==> src/rtl/alu_command_sequencer_if.sv <==
// Command/response bundle between a requester, the command sequencer and the ALU.
// The sequencer takes the slave side; the requester plus ALU environment take the master side.
interface alu_command_sequencer_if;
    // Requester command channel
    logic        CmdValid;
    logic        CmdReady;
    logic [4:0]  CmdFunSel;
    logic        CmdWF;
    logic [2:0]  CmdCond;

    // ALU control and results
    logic [4:0]  FunSel;
    logic        WF;
    logic [15:0] ALUOut;
    logic [3:0]  FlagsOut;

    // Requester response channel
    logic        RspValid;
    logic        RspReady;
    logic [15:0] RspData;
    logic [3:0]  RspFlags;
    logic        RspTaken;

    modport slave (
        input  CmdValid, CmdFunSel, CmdWF, CmdCond, ALUOut, FlagsOut, RspReady,
        output CmdReady, FunSel, WF, RspValid, RspData, RspFlags, RspTaken
    );

    modport master (
        output CmdValid, CmdFunSel, CmdWF, CmdCond, ALUOut, FlagsOut, RspReady,
        input  CmdReady, FunSel, WF, RspValid, RspData, RspFlags, RspTaken
    );
endinterface

==> src/rtl/alu_command_sequencer.sv <==
// Issues one ALU operation per command: drives FunSel/WF for a single cycle,
// waits one cycle for the ALU flag register, then returns result, flags and
// the evaluated condition over a valid/ready response channel.
module alu_command_sequencer (
    input  logic                    Clock,
    input  logic                    Reset,
    alu_command_sequencer_if.slave  bus
);
    localparam int DATA_W = 16;
    localparam int FLAG_W = 4;

    typedef enum logic [1:0] {
        IDLE  = 2'd0,
        ISSUE = 2'd1,
        FLAGS = 2'd2,
        DONE  = 2'd3
    } state_t;

    state_t              state;
    state_t              state_nxt;
    logic                cmd_ready;
    logic                cmd_accept;

    logic [4:0]          funsel_q;
    logic                wf_q;
    logic [2:0]          cond_q;

    logic [DATA_W-1:0]   rsp_data_q;
    logic [FLAG_W-1:0]   rsp_flags_q;
    logic                rsp_taken_q;
    logic                rsp_valid_q;

    // Flag order is {Z, C, N, O}
    function automatic logic cond_eval(input logic [2:0] cond, input logic [FLAG_W-1:0] flags);
        logic result;
        case (cond)
            3'b000:  result = 1'b1;
            3'b001:  result = flags[3];
            3'b010:  result = ~flags[3];
            3'b011:  result = flags[2];
            3'b100:  result = ~flags[2];
            3'b101:  result = flags[1];
            3'b110:  result = ~flags[1];
            default: result = flags[0];
        endcase
        return result;
    endfunction

    // 8-bit operations only produce a meaningful low byte; clear the rest
    function automatic logic [DATA_W-1:0] width_fix(input logic [DATA_W-1:0] data, input logic wide);
        return wide ? data : {8'h00, data[7:0]};
    endfunction

    // Next-state and command-ready decode
    always_comb begin
        state_nxt = state;
        cmd_ready = 1'b0;
        case (state)
            IDLE: begin
                cmd_ready = 1'b1;
                if (bus.CmdValid) state_nxt = ISSUE;
            end
            ISSUE: state_nxt = FLAGS;
            FLAGS: state_nxt = DONE;
            DONE: begin
                // Consuming the response frees the slot for a new command on the same edge
                cmd_ready = bus.RspReady;
                if (bus.RspReady) state_nxt = bus.CmdValid ? ISSUE : IDLE;
            end
            default: state_nxt = IDLE;
        endcase
    end

    assign cmd_accept = bus.CmdValid & cmd_ready;

    // State register
    always_ff @(posedge Clock or posedge Reset) begin
        if (Reset) state <= IDLE;
        else       state <= state_nxt;
    end

    // Latch the accepted command; FunSel keeps the last value between commands
    always_ff @(posedge Clock or posedge Reset) begin
        if (Reset) begin
            funsel_q <= 5'b00000;
            wf_q     <= 1'b0;
            cond_q   <= 3'b000;
        end else if (cmd_accept) begin
            funsel_q <= bus.CmdFunSel;
            wf_q     <= bus.CmdWF;
            cond_q   <= bus.CmdCond;
        end
    end

    // Capture the result at the end of ISSUE, flags and condition at the end of FLAGS
    always_ff @(posedge Clock or posedge Reset) begin
        if (Reset) begin
            rsp_data_q  <= '0;
            rsp_flags_q <= '0;
            rsp_taken_q <= 1'b0;
        end else begin
            if (state == ISSUE) rsp_data_q <= width_fix(bus.ALUOut, funsel_q[4]);
            if (state == FLAGS) begin
                rsp_flags_q <= bus.FlagsOut;
                rsp_taken_q <= cond_eval(cond_q, bus.FlagsOut);
            end
        end
    end

    // Response valid rises entering DONE and drops once the response is consumed
    always_ff @(posedge Clock or posedge Reset) begin
        if (Reset)                                rsp_valid_q <= 1'b0;
        else if (state == FLAGS)                  rsp_valid_q <= 1'b1;
        else if (state == DONE && bus.RspReady)   rsp_valid_q <= 1'b0;
    end

    assign bus.CmdReady = cmd_ready;
    assign bus.FunSel   = funsel_q;
    assign bus.WF       = (state == ISSUE) & wf_q;
    assign bus.RspValid = rsp_valid_q;
    assign bus.RspData  = rsp_data_q;
    assign bus.RspFlags = rsp_flags_q;
    assign bus.RspTaken = rsp_taken_q;
endmodule

==> src/flat_wrapper.sv <==
// flat-port wrapper written by rule: the top's interface ports become plain ports
module alu_command_sequencer_flat 
  (Clock, Reset, bus_CmdValid, bus_CmdFunSel, bus_CmdWF, bus_CmdCond, bus_ALUOut, bus_FlagsOut, bus_RspReady, bus_CmdReady, bus_FunSel, bus_WF, bus_RspValid, bus_RspData, bus_RspFlags, bus_RspTaken);
  alu_command_sequencer_if bus_i ();
  input  logic Clock;
  input  logic Reset;
  input wire logic [$bits(bus_i.CmdValid)-1:0] bus_CmdValid;
  input wire logic [$bits(bus_i.CmdFunSel)-1:0] bus_CmdFunSel;
  input wire logic [$bits(bus_i.CmdWF)-1:0] bus_CmdWF;
  input wire logic [$bits(bus_i.CmdCond)-1:0] bus_CmdCond;
  input wire logic [$bits(bus_i.ALUOut)-1:0] bus_ALUOut;
  input wire logic [$bits(bus_i.FlagsOut)-1:0] bus_FlagsOut;
  input wire logic [$bits(bus_i.RspReady)-1:0] bus_RspReady;
  output wire logic [$bits(bus_i.CmdReady)-1:0] bus_CmdReady;
  output wire logic [$bits(bus_i.FunSel)-1:0] bus_FunSel;
  output wire logic [$bits(bus_i.WF)-1:0] bus_WF;
  output wire logic [$bits(bus_i.RspValid)-1:0] bus_RspValid;
  output wire logic [$bits(bus_i.RspData)-1:0] bus_RspData;
  output wire logic [$bits(bus_i.RspFlags)-1:0] bus_RspFlags;
  output wire logic [$bits(bus_i.RspTaken)-1:0] bus_RspTaken;
  assign bus_i.CmdValid = bus_CmdValid;
  assign bus_i.CmdFunSel = bus_CmdFunSel;
  assign bus_i.CmdWF = bus_CmdWF;
  assign bus_i.CmdCond = bus_CmdCond;
  assign bus_i.ALUOut = bus_ALUOut;
  assign bus_i.FlagsOut = bus_FlagsOut;
  assign bus_i.RspReady = bus_RspReady;
  assign bus_CmdReady = bus_i.CmdReady;
  assign bus_FunSel = bus_i.FunSel;
  assign bus_WF = bus_i.WF;
  assign bus_RspValid = bus_i.RspValid;
  assign bus_RspData = bus_i.RspData;
  assign bus_RspFlags = bus_i.RspFlags;
  assign bus_RspTaken = bus_i.RspTaken;
  alu_command_sequencer u_core (.Clock(Clock), .Reset(Reset), .bus(bus_i));
endmodule
==> config.mk <==
export PLATFORM = asap7
export DESIGN_NAME = alu_command_sequencer_flat
export DESIGN_NICKNAME = d
export VERILOG_FILES = /design/src/rtl/alu_command_sequencer_if.sv /design/src/rtl/alu_command_sequencer.sv /design/src/flat_wrapper.sv
export SDC_FILE = /design/constraint.sdc
export NUM_CORES = 1
export LEC_CHECK = 0
export BUFFER_PORTS_ARGS = -buffer_cell BUFx2_ASAP7_75t_R
export CAP_MARGIN = 10
export CORE_UTILIZATION = 46
export CORNER = TC
export CTS_CLUSTER_SIZE = 8
export DETAILED_ROUTE_END_ITERATION = 10
export PLACE_DENSITY = 0.79
export SLEW_MARGIN = 20
export SYNTH_ARGS = -nofsm -noshare
export SYNTH_HDL_FRONTEND = slang
export SYNTH_SLANG_ARGS = --single-unit
==> constraint.sdc <==
# times in ps, capacitances in fF
create_clock -name Clock -period 190 [get_ports Clock]
set_input_delay 19 -clock Clock [delete_from_list [all_inputs] [get_ports Clock]]
set_output_delay 19 -clock Clock [all_outputs]
set_load 2 [all_outputs]
==> results by stage, run 1 <==
Worst setup path:
- For this run, the slowest stage of the critical path takes roughly 70 ps.
- The number of buffers and inverters on the critical path is 2.
- The data required time at the worst endpoint is between 150 and 200 ps.
- The top cell family by delay on the critical path is flip-flops.
- Among all stages on the critical path, the largest delay is contributed by DFFASRHQNx1.
- By startpoint and endpoint, the worst setup path is classified as flip-flop to output pin.
- Walking the worst path, the cells encountered are OR3x1 -> BUFx6f -> NAND2x2 -> BUFx3.
- For the worst setup path, the data arrival time is ~210 ps.
- The critical path crosses 4 cells after its start point.
- Counting cells, the worst reg-to-reg path comes to 6.
- The startpoint class of the critical path is a flip-flop.
- Of all nets on the critical path, the largest fanout is 3.
- The kind of end point of the critical path is an output pin.

Worst hold path:
- The number of cells on the worst hold path is 3.
- The path class of the tightest hold or removal check is primary input to flip-flop.

Cells and area:
- Fill cells in the final layout number ~270.
- The share of layout cells above drive strength 1 is 53.2%.
- Leaving out fill and tap cells, the most frequent cell in the layout is BUFx2.
- From synthesis to final layout, the design area changed by 55.0%.
- At the end of the flow the core is filled with cells to roughly 74%.
- The final layout contains around 350 nets.
- The number of antenna cells inserted is 0.
- For this run, the number of standard cells in the final layout without fillers is 364.
- The top cell types in the final layout, fill and taps aside, are 89 x BUFx2, 37 x INVx1, 33 x DFFASRHQNx1, 33 x TIEHIx1, 21 x OA21x2.
- The finished layout cell area is 37.4 um^2.

Timing:
- Setup repair after global routing could not meet its margin everywhere.
- In the post-route analysis, the smallest setup slack over all paths is -40.6 ps.
- The worst path in the final design needs a cycle of 231 ps, including I/O delays and setup.
- The number of setup violations in the final report is 34.
- The number of slew-limit violations in the final report is 0.
- The transition time of the tightest slew-check pin is ~100 ps.
- Of the available clock period, the critical path in the final layout requires 121%.
- The final clock skew is 5.13 ps.
- The final count of hold timing violations is 0.
- The highest clock rate is about 4300 MHz.
- The worst pin sits at a relative slew slack of between 60% and 70%.

Drt:
- Once detail routing completed, the nets flagged for antenna violations numbered 0.
- Dividing the detail-routed via count by the number of cells gives 5.65.
- In this run, the number of DRC markers left after iteration 0 of detailed routing was 21.
- The count of vias placed by the detailed router is roughly 2,100.
- The first-pass detailed-route iteration total is 3.
- For this run, design rule violations remaining after detail routing come to 0.
- The routed wire length is between 500 and 600 um.
- After detailed routing, the average wire length per cell comes to 1.49 um.

Outcome:
- The run finished, with violations left.
- The checks that failed: negative setup slack.

Floorplan:
- The I/O pin count is 62.
- The initial core utilization is a little under half.
- The total area inside the core boundary comes to 50.4 um^2.
- The floorplan step set the die width to approximately 9.2 um.
- The die is around 9.2 um tall.
- In this run the core area contains 26 standard-cell rows.
- The total die area is 85.4 um^2.

Placed design:
- The wire-length estimate of the detail-placed layout is 375 um.
- Input and output buffers added on the ports amount to slightly above 60.
- The placer congestion estimate is approximately 0.53.
- The cell area after placement is 32.3 um^2.
- Counting tap cells, the placed design contains a total of approximately 320 instances.

Yosys:
- The area fraction of the dominant cell type after synthesis is 51.8%.
- The total number of yosys warnings is 1.
- A synthesized cell averages 0.148 um^2.
- The top cell type by total area after synthesis is DFFASRHQNx1.
- The proportion of synthesized chip area in sequential cells is about half.
- Counting every instance in the synthesized netlist gives 163.
- Counting flops and latches in the post-synthesis netlist gives 33.
- Sorting the synthesized cells by area gives the leading types as DFFASRHQNx1 52%, OA21x2 8.9%, AO211x2 8.7%, INVx1 7.1%, AO21x1 5.4%.
- The number of library cell types mapped by synthesis is 21.
- The cell area after technology mapping is 24.1 um^2.

Global route:
- The wire length of the first global-routing pass is roughly 860 um.
- The total congestion overflow is 0.
- The pin count of the biggest net entering global routing is 34.
- For this run, the total global-route usage over all layers was measured as roughly 7.8%.
- The via count of the first global-routing pass was between 1,500 and 2,000.

Pwr:
- The worst IR drop on VDD is ~7400 uV.
- Dividing total power by cell area gives a power density of 33,400 nW/um^2.
- Power comes to 1.25 mW.
- The reported leakage power is 27.9 nW.

CTS:
- The number of H-tree branching levels is 2.
- The sink count of the clock tree is 33.
- The number of clock buffers added by TritonCTS is 5.
- The cell sitting at the root of the clock tree is a BUFx2.
- After clock tree synthesis, the clock-pin slew on the worst setup and hold paths is ~30 ps.
- The maximum clock path buffer count is 2.
- The clock latency on the worst-skew pair is around 51 ps.
- TritonCTS built the clock tree.

Run:
- The tool flagged a number of max-cap violations equal to 0.
## area by class of cell
class	instances	area (um^2)	share of cell area, %
Sequential cell	33	12.5	33.5
Tap cell	52	1.52	4.05
Clock buffer	7	0.612	1.64
Timing Repair Buffer	114	9.64	25.8
Inverter	40	1.84	4.91
Tie cell	33	1.44	3.86
Multi-Input combinational cell	85	9.84	26.3
## report_power, final
group	leakage [nW]	switching, mW	internal, mW	total (mW)
combinational	21.2	0.341	0.409	0.750
clock	0.648	0.0636	0.0495	0.113
sequential	6.01	0.0378	0.349	0.387
## what timing repair did
item | CTS | global route
setup buffers | 9 | 9
gates resized for setup | 20 | 6
hold buffers | 23 | 0
hold endpoints to repair | 25 | 0
setup endpoints to repair | 34 | 35
gates cloned | 2 | 1
pin swaps | 3 | 13
## worst reg2reg max path, stage by stage (launching register included)
cell and delay [ps]:
DFFASRHQNx1 70, BUFx3 29, NAND2x2 13, BUFx6f 19
BUFx3 23, AO211x2 31, OA21x2 21
## worst paths after layout
check                                                      to                               start  slack, ps
max                                              bus_CmdReady         u_core.state[0]$_DFFE_PP0P_        -41
min reg2reg                u_core.bus.RspData[10]$_DFFE_PP0P_  u_core.bus.RspData[10]$_DFFE_PP0P_         68
max in group asynchronous   u_core.bus.RspData[2]$_DFFE_PP0P_                               Reset        142
min                        u_core.bus.RspFlags[0]$_DFFE_PP0P_                     bus_FlagsOut[0]          4
min in group asynchronous  u_core.bus.RspData[12]$_DFFE_PP0P_                               Reset         16
max reg2reg                  u_core.bus.FunSel[3]$_DFFE_PP0P_         u_core.state[0]$_DFFE_PP0P_        -33
## cell usage after synthesis (all sizes together)
| library cell | count |
|---|---|
| NOR2 | 1 |
| AND2 | 3 |
| TIEHI | 1 |
| AOI21 | 1 |
| OA21 | 21 |
| OA211 | 3 |
| OR3 | 12 |
| AO211 | 9 |
| AND5 | 1 |
| DFFASRHQN | 33 |
| AND3 | 10 |
| BUF | 6 |
| AOI211 | 1 |
| INV | 40 |
| NAND2 | 6 |
| AO21 | 15 |
## kinds of logic (layout without fill, tap and decap cells)
family	Yosys count	after routing	synth area share, %
AOI/OAI and AO/OA	50	51	25.7
buffers and inverters	46	161	9.97
DFF	33	33	51.8
and+or+nand+nor	33	34	12.3
other	1	33	0.181
## registers in the layout, summed over array words and instances, names as in the netlist
signal	flops
u_core.bus.RspData	16
u_core.bus.FunSel	5
u_core.bus.RspFlags	4
u_core.cond_q	3
u_core.state	2
u_core.bus.RspTaken	1
u_core.bus.RspValid	1
u_core.wf_q	1
## per-layer routing
layer	wire length [um]	GRT usage [%]	vias to the layer above
M7	0	0	-
M6	0	0	0
M5	29	3.30	0
M4	47	3.49	41
M3	274	15.9	117
M2	191	15.5	1103
M1	-	-	796
## stage by stage
stage	setup TNS, ps	setup slack (ps)	hold slack (ps)
after global routing	-964	-49.4	1.41
after global placement	-205	-12.5	48.4
final	-804	-40.6	4.29
after CTS	-483	-40.1	4.54
after detailed placement	-293	-16.8	48.5
after floorplan	-147	-14.0	29.7
Note: power is estimated with default switching activity, not from simulation.
==> run 2: changes to the inputs <==
Settings changed: ABC_CLOCK_PERIOD_IN_PS set to 190, CELL_PAD_IN_SITES_DETAIL_PLACEMENT set to 0, CELL_PAD_IN_SITES_GLOBAL_PLACEMENT set to 1, CORE_UTILIZATION 46 to 36.
==> run 2 against run 1 <==
  * Utilization is 17 points lower
  * Highest routed layer unchanged
  * Combinational power is 2% lower
  * Setup slack worse by 5.8 ps
  * Largest power group unchanged
  * Routed wire length is 3.9% lower
  * The flow still finishes with violations (negative setup slack)
  * Sequential share of layout area is 0.14 points lower
  * Sequential cell count stayed put
  * Sequential power hardly changed
==> results by stage, run 2 (synthesis results as in run 1) <==
Outcome:
- The run finished, with violations left.
- The checks that failed: negative setup slack.

Timing:
- The final critical delay including setup and external delays is 236 ps.
- Measured against its own limit, the worst slew margin works out to ~69%.
- Setup repair after global routing could not meet its margin everywhere.
- The final worst-path setup slack is -46.4 ps.
- At the pin with the least slew margin, the transition time is around 100 ps.
- Of the available clock period, the critical path in the final layout requires 124%.
- The final count of hold timing violations is 0.
- The number of slew-limit violations in the final report is 0.
- The number of setup violations in the final report is 34.
- Between clock sinks in the finished design, the worst skew comes to 4.89 ps.
- Hold timing on the final database bottoms out at a slack of just over 6 ps.
- The highest clock rate is approximately 4200 MHz.

Drt:
- The detailed router used layers up to and including M5.
- Summed over all nets, wire length on M4 after detailed routing comes to about 40 um.
- The detail-routed net length per standard cell is 1.41 um.
- The detailed router put a total of 192 um of wire on M2.
- The number of antenna-violating nets in the routed design is 0.
- The count of vias placed by the detailed router is around 2,000.
- The pre-antenna-repair detailed-routing pass consisted of 3 iterations.
- The DRC marker count from the first detailed-route iteration is 27.
- The routed wire length is about 520 um.
- The M3 layer wire length in the routed design is roughly 250 um.
- The ratio of routed vias to standard cells is ~5.3.
- In the routed design, unresolved DRC markers number 0.

CTS:
- The register clock-pin slew on the reported worst setup and hold paths is 31 ps.
- The number of H-tree branching levels is 2.
- The buffer cell driving the clock tree root is BUFx2.
- The maximum clock path buffer count is 2.
- TritonCTS built the clock tree.
- The clock drives 33 sinks.
- The clock latency on the worst-skew pair is 51 ps.
- The number of clock buffers inserted by TritonCTS is 5.

Worst setup path:
- The startpoint class of the critical path is a flip-flop.
- Data on the critical path is required at its endpoint by between 150 and 200 ps.
- Data arrives at the worst endpoint at approximately 220 ps.
- The startpoint-to-endpoint class of the critical path is flip-flop to output pin.
- The kind of end point of the critical path is an output pin.
- The maximum fanout along the worst path is 3.

Pwr:
- The overall power after layout is around 1.3 mW.
- The power share of the sequential group is a little under a third.
- The power per cell area is ~34,000 nW/um^2.
- For this design the static power due to leakage is 28.0 nW.
- Per report_power, the clock group accounts for 11.8% of the total.
- Across the VDD grid, the largest voltage drop is between 6000 and 7000 uV.
- The internal power contribution is 0.835 mW.
- The power share of the combinational group is 57.8%.
- In this run switching power makes up around 34% of total power.
- Summed over all nets, the switching power comes to ~0.44 mW.

Floorplan:
- The die covers roughly 100 um^2.
- Row generation in the floorplan step produced 30 rows.
- The I/O pin count is a little over 60.
- The die boundary width is roughly 10 um.
- The vertical extent of the die is between 10 and 15 um.
- The initial utilization of the core area, before any placement, comes to a little over a third.
- The standard cell core area is around 66 um^2.

Global route:
- Summed over all layers, the global routing overflow is 0.
- The via count of the first global-routing pass is 1,963.
- The first global-routing pass estimated 868 um of wire.
- The global-route usage over all layers is 6.76%.
- Entering global routing, the biggest net connects 34 pins.

Cells and area:
- After routing the design area is around 38 um^2.
- The post-route netlist has between 50% and 60% of its cells at a drive strength greater than 1.
- The number of nets in the finished design is roughly 340.
- The register with the most flip-flops in the layout has 16 of them.
- In the layout the commonest cells are 88 x BUFx2, 36 x INVx1, 33 x DFFASRHQNx1, 33 x TIEHIx1, 21 x OA21x2.
- The layout-stage area growth over the synthesis result is 55.6%.
- The commonest non-fill, non-tap cell in the layout is BUFx2.
- The count of placed standard cells in the final layout, fillers left out is 371.
- The number of antenna cells inserted is 0.

Run:
- Across the run, the number of max-cap violations was 0.

Placed design:
- After detailed placement, the total cell area comes to about 33 um^2.
- Routability-driven placement finished with a final weighted congestion of 0.514.
- The number of placed instances, taps included, is around 320.
- The pre-CTS setup slack is -17.7 ps.
- Input and output buffers added on the ports amount to 61.
- The half-perimeter wire length of the detailed placement result is ~370 um.

Worst hold path:
- The path class of the tightest hold or removal check is primary input to flip-flop.
[run 2: per-stage QoR]
step / TNS [ps] / util (%)
floorplan: -147 / -
global placement: -175 / 49.4
detailed placement: -254 / 49.4
CTS: -802 / 56.8
global route: -906 / 56.9
finish: -727 / 56.9
[run 2: layout make-up]
class                      instances  area, um^2
fill                             369        28.5
sequential                        33        12.5
timing repair buffer             113        9.64
multi-input combinational         84        9.46
inverter                          40        1.84
tap                               60        1.75
tie                               33        1.44
clock buffer                       8       0.919
[run 2: worst paths after layout]
path                                                  from                                 end  slack, ps  cells past startpoint
min                                          bus_ALUOut[0]   u_core.bus.RspData[0]$_DFFE_PP0P_          6                      3
max                            u_core.state[0]$_DFFE_PP0P_                              bus_WF        -46                      5
max in group asynchronous                            Reset        u_core.cond_q[1]$_DFFE_PP0P_        143                      4
min in group asynchronous                            Reset   u_core.bus.RspData[9]$_DFFE_PP0P_         16                      4
min reg2reg                u_core.bus.RspValid$_DFFE_PP0P_     u_core.bus.RspValid$_DFFE_PP0P_         67                      2
max reg2reg                    u_core.state[0]$_DFFE_PP0P_  u_core.bus.RspFlags[2]$_DFFE_PP0P_        -31                      7
[run 2: repair_timing]
action / in CTS / in global routing
setup buffers: 12 / 3
endpoints found under the hold margin: 26 / 1
resized for setup: 17 / 9
pin swaps: 6 / 13
endpoints found under the setup margin: 34 / 34
hold buffers: 23 / 1
cloned: 3 / 0
[run 2: routing by layer]
layer / global-route usage (%) / up-vias
M7: 0 / -
M6: 0 / 0
M5: 3.57 / 0
M4: 2.86 / 41
M3: 13.1 / 85
M2: 13.8 / 1050
M1: - / 792
[run 2: power by group through the flow]
stage	clock [mW]	sequential, mW	combinational [mW]
floorplan	0	0.392	0.426
global placement	0	0.394	0.603
detailed placement	0	0.396	0.606
CTS	0.153	0.386	0.735
global route	0.160	0.391	0.770
finish	0.150	0.386	0.734
[run 2: worst max-delay path, cell delays in order (launching register included)]
cell	delay [ps]
DFFASRHQNx1	70
BUFx3	27
INVx2	8
BUFx3	17
AND3x1	24
BUFx3	20
==> run 3: changes to the inputs <==
Settings changed: PLACE_DENSITY 0.79 to not set, PLACE_DENSITY_LB_ADDON set to 0.1.
==> run 3 against run 2 <==
  * The run still ends with negative setup slack unresolved
  * Highest routed layer unchanged
  * Largest power group unchanged
  * Power down 3.4%
  * Non-clock buffer count up 1
  * Final cell count unchanged
==> results by stage, run 3 (synthesis results as in run 1) <==
Outcome:
- The flow ran to the end, but the final reports show violations.
- The final reports fail on negative setup slack.

CTS:
- The sink count of the clock tree is 33.
- The number of clock buffers added by TritonCTS is 5.
- The H-tree was split into 2 levels.
- Clock tree synthesis selected as its root buffer the cell BUFx2.
- After clock tree synthesis, the clock-pin slew on the worst setup and hold paths is 30 ps.
- The longest clock path from root to sink contains 2 buffers.
- TritonCTS built the clock tree.
- The clock latency on the worst-skew pair is just over 50 ps.

Cells and area:
- The layout-stage area growth over the synthesis result is 55.3%.
- Leaving out fill and tap cells, the most frequent cells in the layout are 89 x BUFx2, 36 x INVx1, 33 x DFFASRHQNx1, 33 x TIEHIx1, 21 x OA21x2.
- The commonest non-fill, non-tap cell in the layout is BUFx2.
- The filler cell count is 380.
- After the last flow step, the layout net total stands at approximately 340.
- The number of antenna diodes in the final layout is 0.
- The share of layout cells above drive strength 1 is 53.1%.
- The register with the most flip-flops in the layout has 16 of them.
- For this run, the number of standard cells in the final layout without fillers is about 370.

Worst setup path:
- The largest incremental delay on the critical path is roughly 75 ps.
- The data required time at the worst endpoint is between 150 and 200 ps.
- The dominant cell type by count on the critical path is BUFx6f.
- Among cell families on the critical path, the largest total delay comes from flip-flops.
- For this design, the slowest cell found on the critical path is DFFASRHQNx1.
- The worst register-to-register path begins at u_core.state[0]$_DFFE_PP0P_.
- Counting cells, the worst reg-to-reg path comes to 7.
- The capture point of the worst reg-to-reg path is u_core.bus.FunSel[0]$_DFFE_PP0P_.
- Walking the worst path, the cells encountered are OR3x1 -> BUFx6f -> NAND2x2 -> BUFx6f.
- The setup slack of the worst register-to-register path is -46 ps.
- The buffers plus inverters on the worst setup path is 2.
- STA classifies the critical path startpoint as a flip-flop.
- The kind of end point of the critical path is an output pin.
- The maximum fanout along the worst path is 4.
- Data arrives at the worst endpoint at around 220 ps.
- The startpoint-to-endpoint class of the critical path is flip-flop to output pin.

Global route:
- The via count of the first global-routing pass is between 1,500 and 2,000.
- The wire length of the first global-routing pass is a little over 800 um.
- Entering global routing, the biggest net connects 34 pins.
- For this run, the total global-route usage over all layers was measured as under 10%.
- For this run the aggregate overflow at the end of global routing stands at 0.

Timing:
- The worst slew slack as a fraction of its limit is between 60 and 70%.
- The fraction of the cycle the final worst path needs is 126%.
- The number of slew-limit violations in the final report came to 0.
- The highest clock rate is roughly 4200 MHz.
- The final worst-path setup slack is -48.7 ps.
- Setup repair after global routing could not meet its margin everywhere.
- The final count of hold timing violations was 0.
- On the final layout, the worst clock skew is 4.64 ps.
- After layout, the minimum clock period comes to between 200 and 250 ps.
- The transition time of the tightest slew-check pin is ~99 ps.
- The number of setup violations in the final report is 23.
- After routing, the total negative slack on setup checks comes to -526 ps.

Drt:
- Before antenna repair, the detailed router went through 3 iterations.
- Dividing the detail-routed wire length by the instance count gives roughly 1.4 um.
- The DRC marker count from the first detailed-route iteration is 30.
- The final layout contains routed wiring with a total length of roughly 510 um.
- The ratio of routed vias to standard cells is around 5.4.
- In this run the remaining antenna-violating nets after routing total 0.
- The count of vias placed by the detailed router is approximately 2,000.
- The post-detailed-route DRC marker count is 0.

Worst hold path:
- Along the worst hold path, the cell count comes to 3.
- The startpoint identified for the worst hold timing path is bus_FlagsOut[0].
- The type of the most critical hold path is primary input to flip-flop.
- For hold timing, the worst endpoint is u_core.bus.RspFlags[0]$_DFFE_PP0P_.

Placed design:
- Buffers placed on the I/O ports in this run total slightly above 60.
- The placer congestion estimate is a little over 0.5.
- Detailed placement finished with a half-perimeter wire length of 373 um.
- Counting tap cells, the placed design contains a total of about 330 instances.
- At the placement stage, the worst setup path has a slack of -18.5 ps.

Pwr:
- The reported leakage power is around 28 nW.
- The worst IR drop on VDD is 5710 uV.
- The power per cell area is about 33,000 nW/um^2.

Floorplan:
- The I/O pin count is 62.
- The initialized floorplan defines 30 standard-cell rows.
- The die covers approximately 100 um^2.
- The floorplan step set the die height to around 10 um.
- The standard cell core area is about 66 um^2.
- The initial core utilization is between 30% and 40%.
- The floorplan step set the die width to 10.2 um.

Run:
- The number of maximum-capacitance constraint violations is 0.
run 3: cell count changes in the layout (fill, tap and decap cells not counted):
| cell | before | now |
|---|---|---|
| BUFx3 | 15 | 17 |
| AND5x1 | 1 | 0 |
| AND5x2 | 0 | 1 |
| BUFx10 | 1 | 0 |
| BUFx2 | 88 | 89 |
| BUFx6f | 13 | 12 |
| BUFx8 | 2 | 1 |
| INVx4 | 1 | 0 |
| INVx5 | 0 | 1 |
run 3: worst max path at each step:
| stage | cells after the start | slack (ps) | from | to |
|---|---|---|---|---|
| after floorplan | 4 | -14 | u_core.state[0]$_DFFE_PP0P_ | u_core.bus.FunSel[4]$_DFFE_PP0P_ |
| after global placement | 3 | -15 | u_core.state[0]$_DFFE_PP0P_ | u_core.bus.FunSel[3]$_DFFE_PP0P_ |
| after detailed placement | 3 | -19 | u_core.state[0]$_DFFE_PP0P_ | u_core.bus.FunSel[3]$_DFFE_PP0P_ |
| after CTS | 4 | -49 | u_core.state[1]$_DFFE_PP0P_ | bus_CmdReady |
| after global routing | 4 | -58 | u_core.state[0]$_DFFE_PP0P_ | bus_CmdReady |
| final | 4 | -49 | u_core.state[1]$_DFFE_PP0P_ | bus_CmdReady |
run 3: area by class of cell:
class | instances | area, um^2 | area share (%)
Inverter | 40 | 1.85 | 4.94
Sequential cell | 33 | 12.5 | 33.4
Clock buffer | 7 | 0.612 | 1.63
Tie cell | 33 | 1.44 | 3.85
Timing Repair Buffer | 114 | 9.67 | 25.8
Tap cell | 60 | 1.75 | 4.67
Multi-Input combinational cell | 84 | 9.64 | 25.7
run 3: through the flow:
step | power (mW) | util [%] | hold slack [ps] | instance area (um^2)
2_1_floorplan | 0.819 | - | 29.7 | 25.6
3_3_place_gp | 1.01 | 49.8 | 49.0 | 32.9
3_5_place_dp | 1.02 | 49.8 | 48.9 | 32.9
4_1_cts | 1.21 | 55.7 | 3.89 | 36.8
5_1_grt | 1.28 | 56.7 | 1.97 | 37.5
6_report | 1.23 | 56.7 | 5.39 | 37.5
run 3: repair_timing:
action / 4_1_cts / 5_1_grt
setup endpoints to repair: 35 / 35
gates cloned: 2 / 0
hold buffers: 23 / 0
setup buffers: 6 / 5
pin swaps: 5 / 11
endpoints found under the hold margin: 27 / 0
resized for setup: 20 / 4
run 3: worst register-to-register path, stage by stage (launching register included):
cell	delay (ps)
DFFASRHQNx1	74
BUFx3	27
NAND2x1	14
BUFx6f	21
BUFx6f	17
BUFx12f	18
AO211x2	29
OA21x2	21
run 3: layer usage:
metal	GRT usage [%]	wire, um	vias up
M7	0	0	-
M3	12.1	240	98
M6	0	0	0
M4	3.10	45	42
M5	2.85	32	0
M2	12.9	189	1056
M1	-	-	793
run 3: power by group:
part           internal (mW)  leakage (nW)  switching (mW)
clock network         0.0495         0.648          0.0646
registers              0.349          6.01          0.0406
logic                  0.398          21.3           0.326
total                  0.796          28.0           0.432
